Note: the PDK is modified. The flow below ran on ASAP7 with modified .lib files, in which the cells' delays, pin capacitances and power were randomly rescaled. The results are therefore not those of the original ASAP7. The other PDK files (.lef, .gds, wire RC) are unchanged.

File: src/rtl/muldiv_pkg.sv
// Shared types and constants for the mult/div sequencer and its iteration step.
package muldiv_pkg;

  typedef enum logic [1:0] {
    OP_MULT  = 2'b00,
    OP_MULTU = 2'b01,
    OP_DIV   = 2'b10,
    OP_DIVU  = 2'b11
  } op_e;

  typedef enum logic [1:0] {
    ST_IDLE = 2'b00,
    ST_RUN  = 2'b01,
    ST_FIX  = 2'b10
  } state_e;

  localparam int          ITER_LAST       = 31;
  localparam logic [31:0] DIV0_LO_DEFAULT = 32'hFFFF_FFFF;

  function automatic logic [31:0] abs32(input logic [31:0] v);
    return v[31] ? (~v + 32'd1) : v;
  endfunction

endpackage

File: src/rtl/muldiv_step.sv
// One combinational iteration: shift-add multiply or restoring shift-subtract divide.
// acc holds {partial product, multiplier} or {partial remainder, dividend/quotient}.
module muldiv_step (
  input  logic        is_div_i,
  input  logic [63:0] acc_i,
  input  logic [31:0] opnd_i,
  output logic [63:0] acc_o
);

  logic [32:0] add_sum;
  logic [32:0] part_rem;
  logic [33:0] sub_diff;

  always_comb begin
    add_sum  = {1'b0, acc_i[63:32]} + (acc_i[0] ? {1'b0, opnd_i} : 33'd0);
    part_rem = acc_i[63:31];
    sub_diff = {1'b0, part_rem} - {2'b00, opnd_i};
    if (is_div_i) begin
      // Borrow out means the divisor did not fit: keep the shifted remainder.
      if (sub_diff[33]) acc_o = {part_rem[31:0], acc_i[30:0], 1'b0};
      else              acc_o = {sub_diff[31:0], acc_i[30:0], 1'b1};
    end else begin
      acc_o = {add_sum, acc_i[31:1]};
    end
  end

endmodule

File: src/rtl/muldiv_sequencer.sv
// HI/LO owner and multi-cycle mult/div sequencer; 34-cycle iterative ops, 2-cycle divide-by-zero.
// MULDIV_FAST_MULT_EN: mult/multu skip RUN and use a single-cycle 64-bit multiply.
module muldiv_sequencer
  import muldiv_pkg::*;
#(
  parameter int          ITER_BITS = 6,
  parameter logic [31:0] DIV0_LO   = DIV0_LO_DEFAULT
) (
  input  logic        clk_cpu,
  input  logic        reset,
  input  logic        start,
  input  logic [1:0]  op,
  input  logic [31:0] rs,
  input  logic [31:0] rt,
  input  logic        mt_en,
  input  logic        mt_hi,
  input  logic        mf_req,
  output logic [63:0] hilo_q,
  output logic        busy,
  output logic        done,
  output logic        stall_req
);

  state_e               state_q;
  logic [ITER_BITS-1:0] cnt_q;
  logic [63:0]          acc_q;
  logic [31:0]          opnd_q;
  logic                 is_div_q, sign_q, sign_r_q, raw_q;
  logic                 busy_q, done_q;

  op_e         op_w;
  logic        is_div_w, is_signed_w;
  logic [31:0] abs_a, abs_b, rem_fix, quo_fix;
  logic [63:0] step_acc, prod_fix, fix_res;

  assign op_w        = op_e'(op);
  assign is_div_w    = (op_w == OP_DIV) || (op_w == OP_DIVU);
  assign is_signed_w = (op_w == OP_MULT) || (op_w == OP_DIV);
  assign abs_a       = is_signed_w ? abs32(rs) : rs;
  assign abs_b       = is_signed_w ? abs32(rt) : rt;

  muldiv_step u_step (
    .is_div_i (is_div_q),
    .acc_i    (acc_q),
    .opnd_i   (opnd_q),
    .acc_o    (step_acc)
  );

  always_comb begin
    rem_fix  = sign_r_q ? (~acc_q[63:32] + 32'd1) : acc_q[63:32];
    quo_fix  = sign_q ? (~acc_q[31:0] + 32'd1) : acc_q[31:0];
    prod_fix = sign_q ? (~acc_q + 64'd1) : acc_q;
    if (raw_q)         fix_res = acc_q;
    else if (is_div_q) fix_res = {rem_fix, quo_fix};
    else               fix_res = prod_fix;
  end

  always_ff @(posedge clk_cpu) begin
    if (reset) begin
      state_q  <= ST_IDLE;
      cnt_q    <= '0;
      acc_q    <= '0;
      opnd_q   <= '0;
      is_div_q <= 1'b0;
      sign_q   <= 1'b0;
      sign_r_q <= 1'b0;
      raw_q    <= 1'b0;
      busy_q   <= 1'b0;
      done_q   <= 1'b0;
      hilo_q   <= '0;
    end else begin
      done_q <= 1'b0;
      case (state_q)
        ST_IDLE: begin
          if (start) begin
            is_div_q <= is_div_w;
            sign_q   <= is_signed_w & (rs[31] ^ rt[31]);
            sign_r_q <= is_signed_w & rs[31];
            cnt_q    <= '0;
            opnd_q   <= abs_b;
            acc_q    <= {32'd0, abs_a};
            raw_q    <= 1'b0;
            busy_q   <= 1'b1;
            if (is_div_w && (rt == 32'd0)) begin
              // Result is fixed by definition; FIX writes acc untouched.
              acc_q   <= {rs, DIV0_LO};
              raw_q   <= 1'b1;
              state_q <= ST_FIX;
              done_q  <= 1'b1;
`ifdef MULDIV_FAST_MULT_EN
            end else if (!is_div_w) begin
              acc_q   <= {32'd0, abs_a} * {32'd0, abs_b};
              state_q <= ST_FIX;
              done_q  <= 1'b1;
`endif
            end else begin
              state_q <= ST_RUN;
            end
          end else if (mt_en) begin
            if (mt_hi) hilo_q[63:32] <= rs;
            else       hilo_q[31:0]  <= rs;
          end
        end
        ST_RUN: begin
          acc_q <= step_acc;
          if (cnt_q == ITER_BITS'(ITER_LAST)) begin
            cnt_q   <= '0;
            state_q <= ST_FIX;
            done_q  <= 1'b1;
          end else begin
            cnt_q <= cnt_q + ITER_BITS'(1);
          end
        end
        ST_FIX: begin
          hilo_q  <= fix_res;
          state_q <= ST_IDLE;
          busy_q  <= 1'b0;
        end
        default: begin
          state_q <= ST_IDLE;
          busy_q  <= 1'b0;
        end
      endcase
    end
  end

  assign busy      = busy_q;
  assign done      = done_q;
  assign stall_req = busy_q & (start | mt_en | mf_req);

  // A single EX instruction can never be both a mult/div and an mthi/mtlo.
  a_no_start_with_mt: assert property (@(posedge clk_cpu) disable iff (reset)
                                       !(start && mt_en && !busy_q));

endmodule

File: config.mk
export PLATFORM = asap7
export DESIGN_NAME = muldiv_sequencer
export DESIGN_NICKNAME = d
export VERILOG_FILES = /design/src/rtl/muldiv_pkg.sv /design/src/rtl/muldiv_step.sv /design/src/rtl/muldiv_sequencer.sv
export SDC_FILE = /design/constraint.sdc
export NUM_CORES = 1
export LEC_CHECK = 0
export BUFFER_PORTS_ARGS = -buffer_cell BUFx2_ASAP7_75t_R
export CAP_MARGIN = 25
export CORE_ASPECT_RATIO = 0.75
export CORE_MARGIN = 3
export CORE_UTILIZATION = 25
export CORNER = WC
export CTS_CLUSTER_DIAMETER = 20
export DETAILED_ROUTE_END_ITERATION = 8
export GPL_TIMING_DRIVEN = 0
export MAX_ROUTING_LAYER = M5
export PLACE_DENSITY_LB_ADDON = 0.25
export SLEW_MARGIN = 10
export SYNTH_ARGS = -nofsm -noshare
export SYNTH_HDL_FRONTEND = slang
export SYNTH_SLANG_ARGS = --single-unit
export TNS_END_PERCENT = 50
export WC_NLDM_LIB_FILES = /design/modified/asap7sc7p5t_AO_RVT_SS_nldm_211120.lib /design/modified/asap7sc7p5t_INVBUF_RVT_SS_nldm_220122.lib /design/modified/asap7sc7p5t_OA_RVT_SS_nldm_211120.lib /design/modified/asap7sc7p5t_SIMPLE_RVT_SS_nldm_211120.lib /design/modified/asap7sc7p5t_SEQ_RVT_SS_nldm_220123.lib
File: constraint.sdc
# times in ps, capacitances in fF
create_clock -name clk_cpu -period 1490 [get_ports clk_cpu]
set_input_delay 149 -clock clk_cpu [delete_from_list [all_inputs] [get_ports clk_cpu]]
set_output_delay 149 -clock clk_cpu [all_outputs]
set_load 2 [all_outputs]
File: asap7_excerpts/config.mk
# Some lines of asap7/config.mk
# The design's config.mk overrides what is set with ?=.
export DONT_USE_CELLS          = *x1p*_ASAP7* *xp*_ASAP7*
export DONT_USE_CELLS          += SDF* ICG*
export IO_PLACER_H             ?= M4
export IO_PLACER_V             ?= M5
export MIN_ROUTING_LAYER       ?= M2
export MIN_CLK_ROUTING_LAYER   ?= M4
export MAX_ROUTING_LAYER       ?= M7
File: asap7_excerpts/tech.lef
# Some lines of asap7/lef/asap7_tech_1x_201209.lef
LAYER M1
  TYPE ROUTING ;
  DIRECTION VERTICAL ;
  PITCH 0.036 ;
  WIDTH 0.018 ;
END M1
LAYER M2
  TYPE ROUTING ;
  DIRECTION HORIZONTAL ;
  WIDTH 0.018 ;
  PITCH 0.045 0.036 ;
END M2
LAYER M3
  TYPE ROUTING ;
  DIRECTION VERTICAL ;
  PITCH 0.036 ;
  WIDTH 0.018 ;
END M3
LAYER M4
  TYPE ROUTING ;
  DIRECTION HORIZONTAL ;
  PITCH 0.048 ;
  WIDTH 0.024 ;
END M4
LAYER M5
  TYPE ROUTING ;
  DIRECTION VERTICAL ;
  PITCH 0.048 ;
  WIDTH 0.024 ;
END M5
LAYER M6
  TYPE ROUTING ;
  DIRECTION HORIZONTAL ;
  PITCH 0.064 ;
  WIDTH 0.032 ;
END M6
LAYER M7
  TYPE ROUTING ;
  DIRECTION VERTICAL ;
  PITCH 0.064 ;
  WIDTH 0.032 ;
  TYPE ROUTING ;
  DIRECTION VERTICAL ;
END M7
# Some lines of asap7/lef/asap7sc7p5t_28_R_1x_220121a.lef
SITE asap7sc7p5t
  CLASS CORE ;
  SIZE 0.054 BY 0.270 ;
END asap7sc7p5t
File: asap7_excerpts/setRC.tcl
# Some lines of asap7/setRC.tcl
# kohm/um and fF/um, for estimates until the routed wires are extracted.
set_layer_rc -layer M2 -resistance 4.62311E-02 -capacitance 1.84542E-01
set_layer_rc -layer M3 -resistance 3.63251E-02 -capacitance 1.53955E-01
set_layer_rc -layer M4 -resistance 2.03083E-02 -capacitance 1.89434E-01
set_layer_rc -layer M5 -resistance 1.93005E-02 -capacitance 1.71593E-01
set_layer_rc -layer M6 -resistance 1.18619E-02 -capacitance 1.76146E-01
set_layer_rc -layer M7 -resistance 1.25311E-02 -capacitance 1.47030E-01
set_wire_rc -signal -resistance 3.23151E-02 -capacitance 1.73323E-01
set_wire_rc -clock -resistance 5.13971E-02 -capacitance 1.44549E-01
File: asap7_excerpts/modified/cells.lib
/* modified .lib: these are not the original PDK's values */
/* An excerpt, not the whole library; the values are the modified ones that the flow read. Cells:
   for some kinds of gate, the type with the most instances after synthesis. Some cells of the worst
   setup path after layout are included. Some of that path's arcs have their delay table, with only
   the index points near the path's slews and loads. Where several tables fit an arc's edges, the
   slowest sets its delay; tables that set no delay on this path are left out. Further tables are
   examples, with their first few index points only. All files have the units and conditions of the
   first. Everything else is left out. */
/* /design/modified/asap7sc7p5t_AO_RVT_SS_nldm_211120.lib (modified) */
library (asap7sc7p5t_AO_RVT_SS_nldm_211120) {
  delay_model : table_lookup;
  capacitive_load_unit (1,ff);
  leakage_power_unit : "1pW";
  time_unit : "1ps";
  voltage_unit : "1V";
  input_threshold_pct_fall : 50;
  input_threshold_pct_rise : 50;
  nom_voltage : 0.63;
  output_threshold_pct_fall : 50;
  output_threshold_pct_rise : 50;
  slew_lower_threshold_pct_fall : 10;
  slew_lower_threshold_pct_rise : 10;
  slew_upper_threshold_pct_fall : 90;
  slew_upper_threshold_pct_rise : 90;
  lu_table_template (delay_template_7x7_x1) {
    variable_1 : input_net_transition;
    variable_2 : total_output_net_capacitance;
  }
  power_lut_template (power_template_7x7_x1) {
    variable_1 : input_transition_time;
    variable_2 : total_output_net_capacitance;
  }
  cell (AO21x1_ASAP7_75t_R) {
    area : 0.08748;
    leakage_power () {
      value : 2106.15;
    }
    pin (Y) {
      direction : output;
      function : "(A1 * A2) + (B)";
      internal_power () {
        related_pin : "B";
        when : "(!A1 * !A2)";
        rise_power (power_template_7x7_x1) {
          index_1 ("5, 10");
          index_2 ("0.72, 1.44, 2.88");
          values ( \
            "0.0586229, 0.060546, 0.0620157", \
            "0.0569247, 0.0589223, 0.0605308" \
          );
        }
      }
    }
    pin (A1) {
      direction : input;
      capacitance : 0.432185;
    }
    pin (A2) {
      direction : input;
      capacitance : 0.443732;
    }
    pin (B) {
      direction : input;
      capacitance : 0.444478;
    }
  }
  cell (AOI21x1_ASAP7_75t_R) {
    area : 0.11664;
    pin (Y) {
      direction : output;
      function : "(!A1 * !B) + (!A2 * !B)";
      timing () {
        related_pin : "A2";
        timing_sense : negative_unate;
        timing_type : combinational;
        cell_rise (delay_template_7x7_x1) {
          index_1 ("10, 20, 40, 80");
          index_2 ("0.36, 0.72, 1.44");
          values ( \
            "11.5432, 13.491, 17.3282", \
            "13.6319, 15.6223, 19.4584", \
            "16.5679, 18.9589, 23.4037", \
            "20.4861, 23.4745, 29.0159" \
          );
        }
      }
    }
    pin (A1) {
      direction : input;
      capacitance : 0.864738;
    }
    pin (A2) {
      direction : input;
      capacitance : 0.743696;
    }
    pin (B) {
      direction : input;
      capacitance : 0.895734;
    }
  }
}
/* /design/modified/asap7sc7p5t_INVBUF_RVT_SS_nldm_220122.lib (modified) */
library (asap7sc7p5t_INVBUF_RVT_SS_nldm_211120) {
  lu_table_template (delay_template_7x7_x1) {
    variable_1 : input_net_transition;
    variable_2 : total_output_net_capacitance;
  }
  cell (BUFx2_ASAP7_75t_R) {
    area : 0.0729;
    leakage_power () {
      value : 2451.67;
    }
    pin (Y) {
      direction : output;
      function : "A";
      timing () {
        related_pin : "A";
        timing_sense : positive_unate;
        timing_type : combinational;
        cell_fall (delay_template_7x7_x1) {
          index_1 ("40, 80");
          index_2 ("2.88, 5.76, 11.52, 23.04");
          values ( \
            "36.6093, 43.0617, 54.83, 77.8387", \
            "45.9618, 52.6625, 64.6188, 87.5981" \
          );
        }
      }
    }
    pin (A) {
      direction : input;
      capacitance : 0.4052;
    }
  }
  cell (INVx1_ASAP7_75t_R) {
    area : 0.04374;
    leakage_power () {
      value : 1576.96;
    }
    pin (Y) {
      direction : output;
      function : "!A";
      timing () {
        related_pin : "A";
        timing_sense : negative_unate;
        timing_type : combinational;
        cell_fall (delay_template_7x7_x1) {
          index_1 ("40, 80, 160, 320");
          index_2 ("0.72, 1.44, 2.88, 5.76");
          values ( \
            "26.7647, 35.0649, 47.5671, 68.35", \
            "36.0947, 48.0598, 65.6014, 91.4026", \
            "48.844, 65.366, 89.5377, 126.162", \
            "65.3773, 88.6549, 122.617, 173.78" \
          );
        }
      }
    }
    pin (A) {
      direction : input;
      capacitance : 0.578766;
    }
  }
}
/* /design/modified/asap7sc7p5t_OA_RVT_SS_nldm_211120.lib (modified) */
library (asap7sc7p5t_OA_RVT_SS_nldm_211120) {
  lu_table_template (delay_template_7x7_x1) {
    variable_1 : input_net_transition;
    variable_2 : total_output_net_capacitance;
  }
  cell (OA211x2_ASAP7_75t_R) {
    area : 0.11664;
    leakage_power () {
      value : 2514.09;
    }
    pin (Y) {
      direction : output;
      function : "(A1 * B * C) + (A2 * B * C)";
    }
    pin (A1) {
      direction : input;
      capacitance : 0.479669;
    }
    pin (A2) {
      direction : input;
      capacitance : 0.510287;
    }
    pin (B) {
      direction : input;
      capacitance : 0.386839;
    }
    pin (C) {
      direction : input;
      capacitance : 0.397665;
    }
  }
  cell (OA21x2_ASAP7_75t_R) {
    area : 0.10206;
    pin (Y) {
      direction : output;
      function : "(A1 * B) + (A2 * B)";
      timing () {
        related_pin : "A1";
        timing_sense : positive_unate;
        timing_type : combinational;
        cell_fall (delay_template_7x7_x1) {
          index_1 ("20, 40");
          index_2 ("1.44, 2.88");
          values ( \
            "58.236, 65.9848", \
            "65.1656, 72.8633" \
          );
        }
      }
    }
    pin (A1) {
      direction : input;
      capacitance : 0.543785;
    }
    pin (A2) {
      direction : input;
      capacitance : 0.575499;
    }
    pin (B) {
      direction : input;
      capacitance : 0.563504;
    }
  }
}
/* /design/modified/asap7sc7p5t_SIMPLE_RVT_SS_nldm_211120.lib (modified) */
library (asap7sc7p5t_SIMPLE_RVT_SS_nldm_211120) {
  lu_table_template (delay_template_7x7_x1) {
    variable_1 : input_net_transition;
    variable_2 : total_output_net_capacitance;
  }
  power_lut_template (power_template_7x7_x1) {
    variable_1 : input_transition_time;
    variable_2 : total_output_net_capacitance;
  }
  cell (AND2x2_ASAP7_75t_R) {
    area : 0.08748;
    leakage_power () {
      value : 2348.8;
    }
    pin (Y) {
      direction : output;
      function : "(A * B)";
    }
    pin (A) {
      direction : input;
      capacitance : 0.51462;
    }
    pin (B) {
      direction : input;
      capacitance : 0.563946;
    }
  }
  cell (AND3x1_ASAP7_75t_R) {
    area : 0.08748;
    pin (Y) {
      direction : output;
      function : "(A * B * C)";
      timing () {
        related_pin : "A";
        timing_sense : positive_unate;
        timing_type : combinational;
        cell_rise (delay_template_7x7_x1) {
          index_1 ("40, 80, 160");
          index_2 ("0.72, 1.44");
          values ( \
            "44.3574, 50.5012", \
            "53.8168, 60.1288", \
            "67.4168, 73.8925" \
          );
        }
      }
    }
    pin (A) {
      direction : input;
      capacitance : 0.630968;
    }
    pin (B) {
      direction : input;
      capacitance : 0.587803;
    }
    pin (C) {
      direction : input;
      capacitance : 0.586894;
    }
  }
  cell (FAx1_ASAP7_75t_R) {
    area : 0.20412;
    pin (CON) {
      direction : output;
      function : "(!A * !B) + (!A * !CI) + (!B * !CI)";
      timing () {
        related_pin : "CI";
        timing_sense : negative_unate;
        timing_type : combinational;
        when : "(!A * B)";
        cell_rise (delay_template_7x7_x1) {
          index_1 ("20, 40");
          index_2 ("1.44, 2.88");
          values ( \
            "53.9976, 78.2506", \
            "61.8027, 86.3021" \
          );
        }
      }
    }
    pin (SN) {
      direction : output;
      function : "(A * B * !CI) + (A * !B * CI) + (!A * B * CI) + (!A * !B * !CI)";
    }
    pin (A) {
      direction : input;
      capacitance : 1.95045;
    }
    pin (B) {
      direction : input;
      capacitance : 2.13413;
    }
    pin (CI) {
      direction : input;
      capacitance : 1.61948;
    }
  }
  cell (MAJx2_ASAP7_75t_R) {
    area : 0.13122;
    leakage_power () {
      value : 4681.73;
    }
    pin (Y) {
      direction : output;
      function : "(A * B) + (A * C) + (B * C)";
    }
    pin (A) {
      direction : input;
      capacitance : 0.644821;
    }
    pin (B) {
      direction : input;
      capacitance : 1.21363;
    }
    pin (C) {
      direction : input;
      capacitance : 1.02384;
    }
  }
  cell (NAND2x1_ASAP7_75t_R) {
    area : 0.08748;
    leakage_power () {
      value : 1070.89;
    }
    pin (Y) {
      direction : output;
      function : "(!A) + (!B)";
      timing () {
        related_pin : "A";
        timing_sense : negative_unate;
        timing_type : combinational;
        cell_rise (delay_template_7x7_x1) {
          index_1 ("5, 10");
          index_2 ("0.72, 1.44");
          values ( \
            "18.7193, 24.6549", \
            "20.7755, 26.7621" \
          );
        }
      }
    }
    pin (A) {
      direction : input;
      capacitance : 0.952646;
    }
    pin (B) {
      direction : input;
      capacitance : 0.952177;
    }
  }
  cell (NOR2x1_ASAP7_75t_R) {
    area : 0.08748;
    leakage_power () {
      value : 2434.55;
    }
    pin (Y) {
      direction : output;
      function : "(!A * !B)";
      timing () {
        related_pin : "A";
        timing_sense : negative_unate;
        timing_type : combinational;
        cell_rise (delay_template_7x7_x1) {
          index_1 ("5, 10");
          index_2 ("0.72, 1.44");
          values ( \
            "18.5465, 24.7311", \
            "20.7171, 26.9477" \
          );
        }
      }
    }
    pin (A) {
      direction : input;
      capacitance : 1.00602;
    }
    pin (B) {
      direction : input;
      capacitance : 1.02255;
    }
  }
  cell (OR2x2_ASAP7_75t_R) {
    area : 0.08748;
    leakage_power () {
      value : 3843.46;
    }
    pin (Y) {
      direction : output;
      function : "(A) + (B)";
      timing () {
        related_pin : "B";
        timing_sense : positive_unate;
        timing_type : combinational;
        cell_fall (delay_template_7x7_x1) {
          index_1 ("40, 80");
          index_2 ("1.44, 2.88, 5.76");
          values ( \
            "49.9902, 55.7543, 65.2623", \
            "60.9739, 66.9959, 76.8158" \
          );
        }
      }
    }
    pin (A) {
      direction : input;
      capacitance : 0.496686;
    }
    pin (B) {
      direction : input;
      capacitance : 0.511162;
    }
  }
  cell (XNOR2x2_ASAP7_75t_R) {
    area : 0.16038;
    leakage_power () {
      value : 3935.95;
    }
    pin (Y) {
      direction : output;
      function : "(A * B) + (!A * !B)";
      timing () {
        related_pin : "B";
        timing_sense : negative_unate;
        timing_type : combinational;
        when : "!A";
        cell_fall (delay_template_7x7_x1) {
          index_1 ("20, 40");
          index_2 ("1.44, 2.88, 5.76");
          values ( \
            "74.975, 82.4763, 94.5956", \
            "82.2296, 89.7433, 101.851" \
          );
        }
      }
      internal_power () {
        related_pin : "B";
        when : "!A";
        rise_power (power_template_7x7_x1) {
          index_1 ("5, 10, 20");
          index_2 ("1.44, 2.88");
          values ( \
            "0.220134, 0.223275", \
            "0.21812, 0.221195", \
            "0.216133, 0.219225" \
          );
        }
      }
    }
    pin (A) {
      direction : input;
      capacitance : 0.875125;
    }
    pin (B) {
      direction : input;
      capacitance : 0.833027;
    }
  }
}
/* /design/modified/asap7sc7p5t_SEQ_RVT_SS_nldm_220123.lib (modified) */
library (asap7sc7p5t_SEQ_RVT_SS_nldm_220123) {
  lu_table_template (delay_template_7x7) {
    variable_1 : input_net_transition;
    variable_2 : total_output_net_capacitance;
  }
  power_lut_template (passive_power_template_7x1) {
    variable_1 : input_transition_time;
  }
  cell (DFFHQNx1_ASAP7_75t_R) {
    area : 0.2916;
    leakage_power () {
      value : 4659.4;
    }
    pin (QN) {
      direction : output;
      function : "IQN";
      timing () {
        related_pin : "CLK";
        timing_sense : non_unate;
        timing_type : rising_edge;
        cell_fall (delay_template_7x7) {
          index_1 ("10, 20, 40");
          index_2 ("1.44, 2.88, 5.76");
          values ( \
            "90.9191, 105.974, 127.875", \
            "95.0807, 110.124, 132.035", \
            "102.932, 117.98, 139.894" \
          );
        }
      }
    }
    pin (CLK) {
      direction : input;
      capacitance : 0.393041;
      internal_power () {
        when : "(!D * !QN)";
        fall_power (passive_power_template_7x1) {
          index_1 ("5, 10, 20");
          values ( \
            "0.28432, 0.282995, 0.280414" \
          );
        }
      }
    }
    pin (D) {
      direction : input;
      capacitance : 0.461759;
    }
    ff (IQN,IQNN) {
      clocked_on : "CLK";
      next_state : "!D";
    }
  }
}
# results with the modified .lib
# Word level (Yosys, flattened, before mapping)
# Cells that the tools add are included.
[word_totals] out_inout_bits=67 word_cells=90 ff_bits=174 input_bits=72
[op_classes] muxes=33 n_reduce_logical=14 bitwise_logic=12 n_eq_ne=11 add_sub_neg=8
[op_table] operator="64-bit two-way mux" n=9
[op_table] operator="32-bit two-way mux" n=9
[op_table] operator="64-bit case mux with 2 select lines" n=2
[op_table] operator="32-bit by 1-bit adder with 32-bit output (second input constant)" n=4
[op_table] operator="32-bit NOT" n=4
[op_table] operator="64-bit by 1-bit adder with 64-bit output (second input constant)" n=1
[op_table] operator="64-bit NOT" n=1
[op_table] operator="33-bit by 32-bit subtractor with 34-bit output" n=1
[op_table] operator="32-bit by 33-bit adder with 33-bit output" n=1
[op_table] operator="32-bit zero test" n=1
[op_table] operator="6-bit two-way mux" n=2
[op_table] operator="2-bit inequality test (second input constant)" n=6
[op_table] operator="6-bit case mux with 2 select lines" n=1
[op_table] operator="2-bit AND reduction" n=4
[op_table] operator="4-bit AND reduction" n=2
[op_table] operator="6-bit by 1-bit adder with 6-bit output (second input constant)" n=1
[op_table] operator="2-bit equality test (second input constant)" n=3
[op_table] operator="6-bit by 5-bit equality test with 1-bit output (second input constant)" n=1
[op_table] operator="2-bit two-way mux" n=3
[op_table] operator="2-bit zero test" n=2
[op_table] operator="1-bit two-way mux" n=4
[op_table] operator="1-bit case mux with 2 select lines" n=2
[op_table] operator="2-bit case mux with 2 select lines" n=1
[op_table] operator="2-bit nonzero test" n=2
[op_table] operator="other kinds (7)" n=11

# Logic depth before layout (Yosys ltp)
[depth] word_depth=7 depth_mapped=21 ltp_nobuf=13

# Modules after synthesis
# From an unflattened synthesis, not the netlist that was laid out.
[hier_totals] cells_unflattened=2546 hier_area_um2=286.643
[modules_own_cells] module="muldiv_sequencer" seq_area_each_um2=50.738 area_per_inst_um2=179.421 cells_per_inst=1519 instances=1
[modules_own_cells] module="muldiv_step" seq_area_each_um2=0.000 area_per_inst_um2=107.221 cells_per_inst=1027 instances=1

# Worst setup path after synthesis
# Ideal clock, no wire load.
[synth_timing] path_kind="register to register" start="reg acc_q[0]" end="reg acc_q[57]" period_less_slack_ps=1185.7 t_arrival_ps=1152.1 required_ps=1456.3 setup_time_ps=33.7 n_path_buf=7 setup_slack_ps=304.3 stages_incl_launch_ff=21 path_cell_list="DFFHQNx1 -> BUFx2 -> BUFx2 -> BUFx2 -> BUFx2 -> BUFx2 -> BUFx2 -> BUFx2 -> OR2x2 -> FAx1 -> INVx1 -> OA21x2 -> OA21x2 -> AND3x1 -> OAI21x1 -> AND3x1 -> OA211x2 -> OA31x2 -> XNOR2x2 -> OA222x2 -> AOI21x1"
[synth_via] elab_chain_cells=4
[synth_rtl] element="from (decl)" line="muldiv_sequencer.sv:26" rtl="logic [63:0] acc_q;"
[synth_rtl] element="from (signal assigned)" line="muldiv_sequencer.sv:81" rtl="acc_q <= {32'd0, abs_a};"
[synth_rtl] element="from (signal assigned)" line="muldiv_sequencer.sv:86" rtl="acc_q <= {rs, DIV0_LO};"
[synth_rtl] element="from (signal assigned)" line="muldiv_sequencer.sv:105" rtl="acc_q <= step_acc;"
[synth_rtl] element="32-bit two-way mux" line="muldiv_step.sv:15" rtl="add_sum = {1'b0, acc_i[63:32]} + (acc_i[0] ? {1'b0, opnd_i} : 33'd0);"
[synth_rtl] element="32-bit by 33-bit adder with 33-bit output" line="muldiv_step.sv:15"
[synth_rtl] element="64-bit two-way mux" line="muldiv_step.sv:18" rtl="if (is_div_i) begin"
[synth_rtl] element="64-bit case mux with 2 select lines" line="muldiv_sequencer.sv:73" rtl="case (state_q)"
# No other way between the ends.
# A chain may end at the register's enable or synchronous reset.

# Worst setup path in the final report
# Same ends and word-level chain as after synthesis.

# Use of the excerpt's cells after synthesis
[synth_cells_by_type] lib_cell="AO21x1" n=284 total_area_um2=24.844
[synth_cells_by_type] lib_cell="BUFx2" n=225 total_area_um2=16.402
[synth_cells_by_type] lib_cell="XNOR2x2" n=210 total_area_um2=33.680
[synth_cells_by_type] lib_cell="DFFHQNx1" n=174 total_area_um2=50.738
[synth_cells_by_type] lib_cell="INVx1" n=167 total_area_um2=7.305
[synth_cells_by_type] lib_cell="AND2x2" n=153 total_area_um2=13.384
[synth_cells_by_type] lib_cell="OA211x2" n=145 total_area_um2=16.913
[synth_cells_by_type] lib_cell="OA21x2" n=133 total_area_um2=13.574
[synth_cells_by_type] lib_cell="NOR2x1" n=99 total_area_um2=8.661
[synth_cells_by_type] lib_cell="AND3x1" n=97 total_area_um2=8.486
[synth_cells_by_type] lib_cell="NAND2x1" n=89 total_area_um2=7.786
[synth_cells_by_type] lib_cell="OR2x2" n=70 total_area_um2=6.124
[synth_cells_by_type] lib_cell="MAJx2" n=31 total_area_um2=4.068
[synth_cells_by_type] lib_cell="AOI21x1" n=25 total_area_um2=2.916
[synth_cells_by_type] lib_cell="FAx1" n=2 total_area_um2=0.408
[synth_cells_by_type] lib_cell="types not in the excerpt (26)" n=388 total_area_um2=50.082
[synth_cells_by_type] lib_cell="total" n=2292 total_area_um2=265.371

# Cell delays on the worst setup path of the routed design
# Extracted parasitics: loads include the wires, and delays are computed at the effective capacitance, not at the whole load.
[layout_launch] path_kind="register to register" launch_clock_arrival_ps=89.3
[layout_arcs] lib_cell="DFFHQNx1" arc="CLK to QN" edges="rise to fall" input_wire_delay_ps=0.0 in_slew_ps=15.5 load_cap_fF=3.28 arc_delay_ps=111.1 t_out_ps=200.4
[layout_arcs] lib_cell="BUFx2" arc="A to Y" edges="fall to fall" input_wire_delay_ps=0.5 in_slew_ps=68.7 load_cap_fF=9.48 arc_delay_ps=56.4 t_out_ps=257.3
[layout_arcs] lib_cell="BUFx2" arc="A to Y" edges="fall to fall" input_wire_delay_ps=1.5 in_slew_ps=48.8 load_cap_fF=11.20 arc_delay_ps=54.0 t_out_ps=312.9
[layout_arcs] lib_cell="BUFx2" arc="A to Y" edges="fall to fall" input_wire_delay_ps=4.8 in_slew_ps=57.8 load_cap_fF=11.78 arc_delay_ps=58.0 t_out_ps=375.7
[layout_arcs] lib_cell="BUFx2" arc="A to Y" edges="fall to fall" input_wire_delay_ps=3.6 in_slew_ps=58.9 load_cap_fF=12.48 arc_delay_ps=58.8 t_out_ps=438.1
[layout_arcs] lib_cell="BUFx2" arc="A to Y" edges="fall to fall" input_wire_delay_ps=6.9 in_slew_ps=64.9 load_cap_fF=13.34 arc_delay_ps=62.5 t_out_ps=507.4
[layout_arcs] lib_cell="BUFx2" arc="A to Y" edges="fall to fall" input_wire_delay_ps=5.9 in_slew_ps=67.4 load_cap_fF=13.44 arc_delay_ps=62.2 t_out_ps=575.6
[layout_arcs] lib_cell="BUFx2" arc="A to Y" edges="fall to fall" input_wire_delay_ps=6.7 in_slew_ps=69.5 load_cap_fF=13.03 arc_delay_ps=62.4 t_out_ps=644.6
[layout_arcs] lib_cell="OR2x2" arc="B to Y" edges="fall to fall" input_wire_delay_ps=6.6 in_slew_ps=67.3 load_cap_fF=1.66 arc_delay_ps=58.4 t_out_ps=709.6
[layout_arcs] lib_cell="FAx1" arc="CI to CON" edges="fall to rise" input_wire_delay_ps=0.1 in_slew_ps=22.3 load_cap_fF=1.78 arc_delay_ps=60.6 t_out_ps=770.3
[layout_arcs] lib_cell="INVx1" arc="A to Y" edges="rise to fall" input_wire_delay_ps=0.1 in_slew_ps=111.7 load_cap_fF=2.82 arc_delay_ps=74.0 t_out_ps=844.5
[layout_arcs] lib_cell="OA21x2" arc="A2 to Y" edges="fall to fall" input_wire_delay_ps=0.3 in_slew_ps=81.7 load_cap_fF=0.57 arc_delay_ps=78.6 t_out_ps=923.4
[layout_arcs] lib_cell="OA21x2" arc="A1 to Y" edges="fall to fall" input_wire_delay_ps=0.0 in_slew_ps=23.1 load_cap_fF=2.11 arc_delay_ps=62.8 t_out_ps=986.2
[layout_arcs] lib_cell="AND3x1" arc="C to Y" edges="fall to fall" input_wire_delay_ps=0.3 in_slew_ps=31.2 load_cap_fF=3.59 arc_delay_ps=48.1 t_out_ps=1034.6
[layout_arcs] lib_cell="OAI21x1" arc="A2 to Y" edges="fall to rise" input_wire_delay_ps=0.7 in_slew_ps=44.8 load_cap_fF=4.53 arc_delay_ps=71.8 t_out_ps=1107.1
[layout_arcs] lib_cell="AND3x1" arc="A to Y" edges="rise to rise" input_wire_delay_ps=1.1 in_slew_ps=115.5 load_cap_fF=1.26 arc_delay_ps=64.6 t_out_ps=1172.9
[layout_arcs] lib_cell="OA211x2" arc="A2 to Y" edges="rise to rise" input_wire_delay_ps=0.1 in_slew_ps=31.3 load_cap_fF=3.26 arc_delay_ps=77.1 t_out_ps=1250.0
[layout_arcs] lib_cell="OA31x2" arc="A3 to Y" edges="rise to rise" input_wire_delay_ps=0.9 in_slew_ps=52.0 load_cap_fF=1.24 arc_delay_ps=72.8 t_out_ps=1323.7
[layout_arcs] lib_cell="XNOR2x2" arc="B to Y" edges="rise to fall" input_wire_delay_ps=0.2 in_slew_ps=28.8 load_cap_fF=0.95 arc_delay_ps=75.6 t_out_ps=1399.4
[layout_arcs] lib_cell="OA222x2" arc="C2 to Y" edges="fall to fall" input_wire_delay_ps=0.1 in_slew_ps=21.7 load_cap_fF=0.95 arc_delay_ps=73.6 t_out_ps=1473.2
[layout_arcs] lib_cell="AOI21x1" arc="A2 to Y" edges="fall to rise" input_wire_delay_ps=0.1 in_slew_ps=27.9 load_cap_fF=0.54 arc_delay_ps=15.9 t_out_ps=1489.1
[layout_path_end] t_arrival_ps=1489.2 required_ps=1560.0 setup_slack_ps=70.9

# results with the modified .lib
==> reports/metrics.yaml <==
slew_headroom_pct: 19.90
leakage_nw: 4860
hold_violations: 0
post-place-cells: 2675
gp_congestion: 0.6987
io_pins: 139
die_area_mm2: 0.001492
ys_seq_elements: 174
synth_top_area_share_pct: 19.12
arrival_ps: 1489
overflow: 0
syn_avg_cell_area_um2: 0.1158
synth.most_common_cell: "AO21x1"
io_buffer_count: 124
routed_wl_um: 10380
synth_flop_cell: "DFFHQNx1"
hp-class: "reg2reg"
grt_pass1_vias: 20230
synthTopCellsByArea: "DFFHQNx1 (19%), XNOR2x2 (13%), AO21x1 (9.4%)"
grt_start_max_net_pins: 17
cts_sinks: 174
r2r-start: "acc_q[0]$_SDFFE_PP0P_"
final_antenna_net_count: 0
area_growth_pct: 8.659
fin_crit_ps: 1419
cts_setup_buffers: 0
synth_commonest_cells: "AO21x1 (284), BUFx2 (225), XNOR2x2 (210)"
finalInstanceArea_um2: 288.3
drt-initial-drc-count: 629
placementRows: 103
die-height_um: 34.22
regArea_um2: 50.74
cts_resized: 0
ir_drop_mv: 0.7085
p_per_area_mw_per_mm2: 1565
crit_required_ps: 1560
htree_levels: 4
max_cap_violations: 0
finClkSkew_ps: 16.72
cts_tree: "done"
coreArea_mm2: 0.001045
clock_latency_ps: 100
startpoint_type: "flip-flop"
num_antenna_cells: 0
timing.fmax_ghz: 0.7047
finalSetupTns_ps: 0
worstReg2RegEnd: "acc_q[57]$_SDFFE_PP0P_"
setup_viol: 0
reg2reg_depth: 20
ff2ff_setup_slack_ps: 71
ys_warn_count: 1
clkSlewWorstSetupHoldPaths_ps: 16
critPathMaxFanout: 10
initial_utilization_pct: 25.39
multi_input_area_um2: 190.8
grt_usage_pct: 10.35
cts.path.max_buffers: 2
place_area_um2: 282.1
synth_top_area_cell: "DFFHQNx1"
hpwl_um: 8468
seq_area_frac_synth_pct: 19.12
worst_pin_slew_ps: 256.3
final_core_util_pct: 27.59
setup_slack_ps: 70.87
crit_type: "reg2reg"
finalNetCount: 2510
stdcell_count: 2705
grt_pass1_wl_um: 14110
drc: 0
highest_layer: "M5"
finalCritPeriodShare_pct: 95.24
cp-end-kind: "flip-flop"
rsz0062_at_grt: "false"
numCtsBuffers: 17
cp-endpoint: "acc_q[57]$_SDFFE_PP0P_"
ys_types: 41
drive_gt1_share_pct: 48.88
nFillCells: 4956
wirelength_m2_um: 4376
wl_m4_um: 1183
die_x_um: 43.62
synthArstFlopShare_pct: 0
route.m3.wl_um: 4421
cts_hold_buffers: 0
synth_area_um2: 265.4
postSynthCellCount: 2292
outcome: "finished clean"
drv_slew: 0
via_count: 24000
viasPerCell: 8.873
synth_nets: 2366
wl_per_cell_um: 3.837
crit_path_start: "acc_q[0]$_SDFFE_PP0P_"
firstDrtPassIters: 5
cts_root_buf: "BUFx8"
place_ws_ps: 86.02
[power breakdown]
part	leakage (nW)	switching, W	internal [W]
Clock	181	0.0000452	0.0000371
Combinational	3980	0.000169	0.000106
Sequential	701	0.00000728	0.0000822
Total	4860	0.000221	0.000225
[routing by layer]
| metal | vias up | track usage [%] |
|---|---|---|
| M1 | 8335 | - |
| M2 | 13590 | 19.89 |
| M3 | 1839 | 14.08 |
| M4 | 243 | 2.855 |
| M5 | 0 | 2.157 |
| M6 | 0 | - |
| M7 | - | - |
[flip-flops by register name, summed over array words and instances, names as in the netlist]
signal and flops:
raw_q 1, sign_r_q 1, hilo_q 64, acc_q 64, busy 1, is_div_q 1
done 1, opnd_q 32, sign_q 1, cnt_q 6, state_q 2
[cell families (layout without fill, tap and decap cells)]
family          count (synthesis)  in the layout  synth area share, %
compound gates                759            759                31.53
buf+inv                       394            549                8.989
fa+ha+maj                      33             33                1.687
xor+xnor                      256            256                15.48
simple gates                  676            676                23.20
flops                         174            174                19.12
[final cells by class]
type	count	area share (%)
repair buffers	125	3.186
flip-flops and latches	174	17.60
multi-input cells	1724	66.16
plain buffers	226	5.719
clock inverters	12	0.3034
well taps	258	2.609
clock buffers	18	1.866
inverters	168	2.559
[metrics by stage]
step	power, W	hold WS (ps)
5_1_grt	0.0004686	90.53
6_report	0.0004512	90.90
3_3_place_gp	0.0003648	90.95
2_1_floorplan	0.0003060	85.50
4_1_cts	0.0004491	92.54
3_5_place_dp	0.0003664	91.12
[worst min-delay path by stage]
stage / startpoint / to / slack, ps / cells past startpoint
after floorplan: hilo_q[16]$_SDFFE_PP0P_ / hilo_q[16]$_SDFFE_PP0P_ / 86 / 1
after global placement: hilo_q[41]$_SDFFE_PP0P_ / hilo_q[41]$_SDFFE_PP0P_ / 91 / 1
after detailed placement: hilo_q[16]$_SDFFE_PP0P_ / hilo_q[16]$_SDFFE_PP0P_ / 91 / 1
after CTS: hilo_q[16]$_SDFFE_PP0P_ / hilo_q[16]$_SDFFE_PP0P_ / 93 / 1
after global routing: rs[19] / acc_q[51]$_SDFFE_PP0P_ / 91 / 3
final: hilo_q[32]$_SDFFE_PP0P_ / hilo_q[32]$_SDFFE_PP0P_ / 91 / 1
[critical path, stage by stage (launching register included)]
cell and delay, ps:
DFFHQNx1 111, BUFx2 56, BUFx2 54, BUFx2 58
BUFx2 59, BUFx2 62, BUFx2 62, BUFx2 62
OR2x2 58, FAx1 61, INVx1 74, OA21x2 79
OA21x2 63, AND3x1 48, OAI21x1 72, AND3x1 65
OA211x2 77, OA31x2 73, XNOR2x2 76, OA222x2 74
AOI21x1 16
[layout by cell type (no fill, tap or decap), drive strengths merged, types with 36 or more instances in the layout]
cell type  Yosys  final
AO221         53     53
AND3          97     97
INV          168    180
OR2           70     70
AND4          36     36
XNOR2        212    212
NOR2          99     99
OA211        145    145
NAND2         89     89
BUF          226    369
AO21         284    284
OA21         133    133
OR3           64     64
AND2         153    153
DFFHQN       174    174
XOR2          44     44
(Power assumes the default switching activity.)
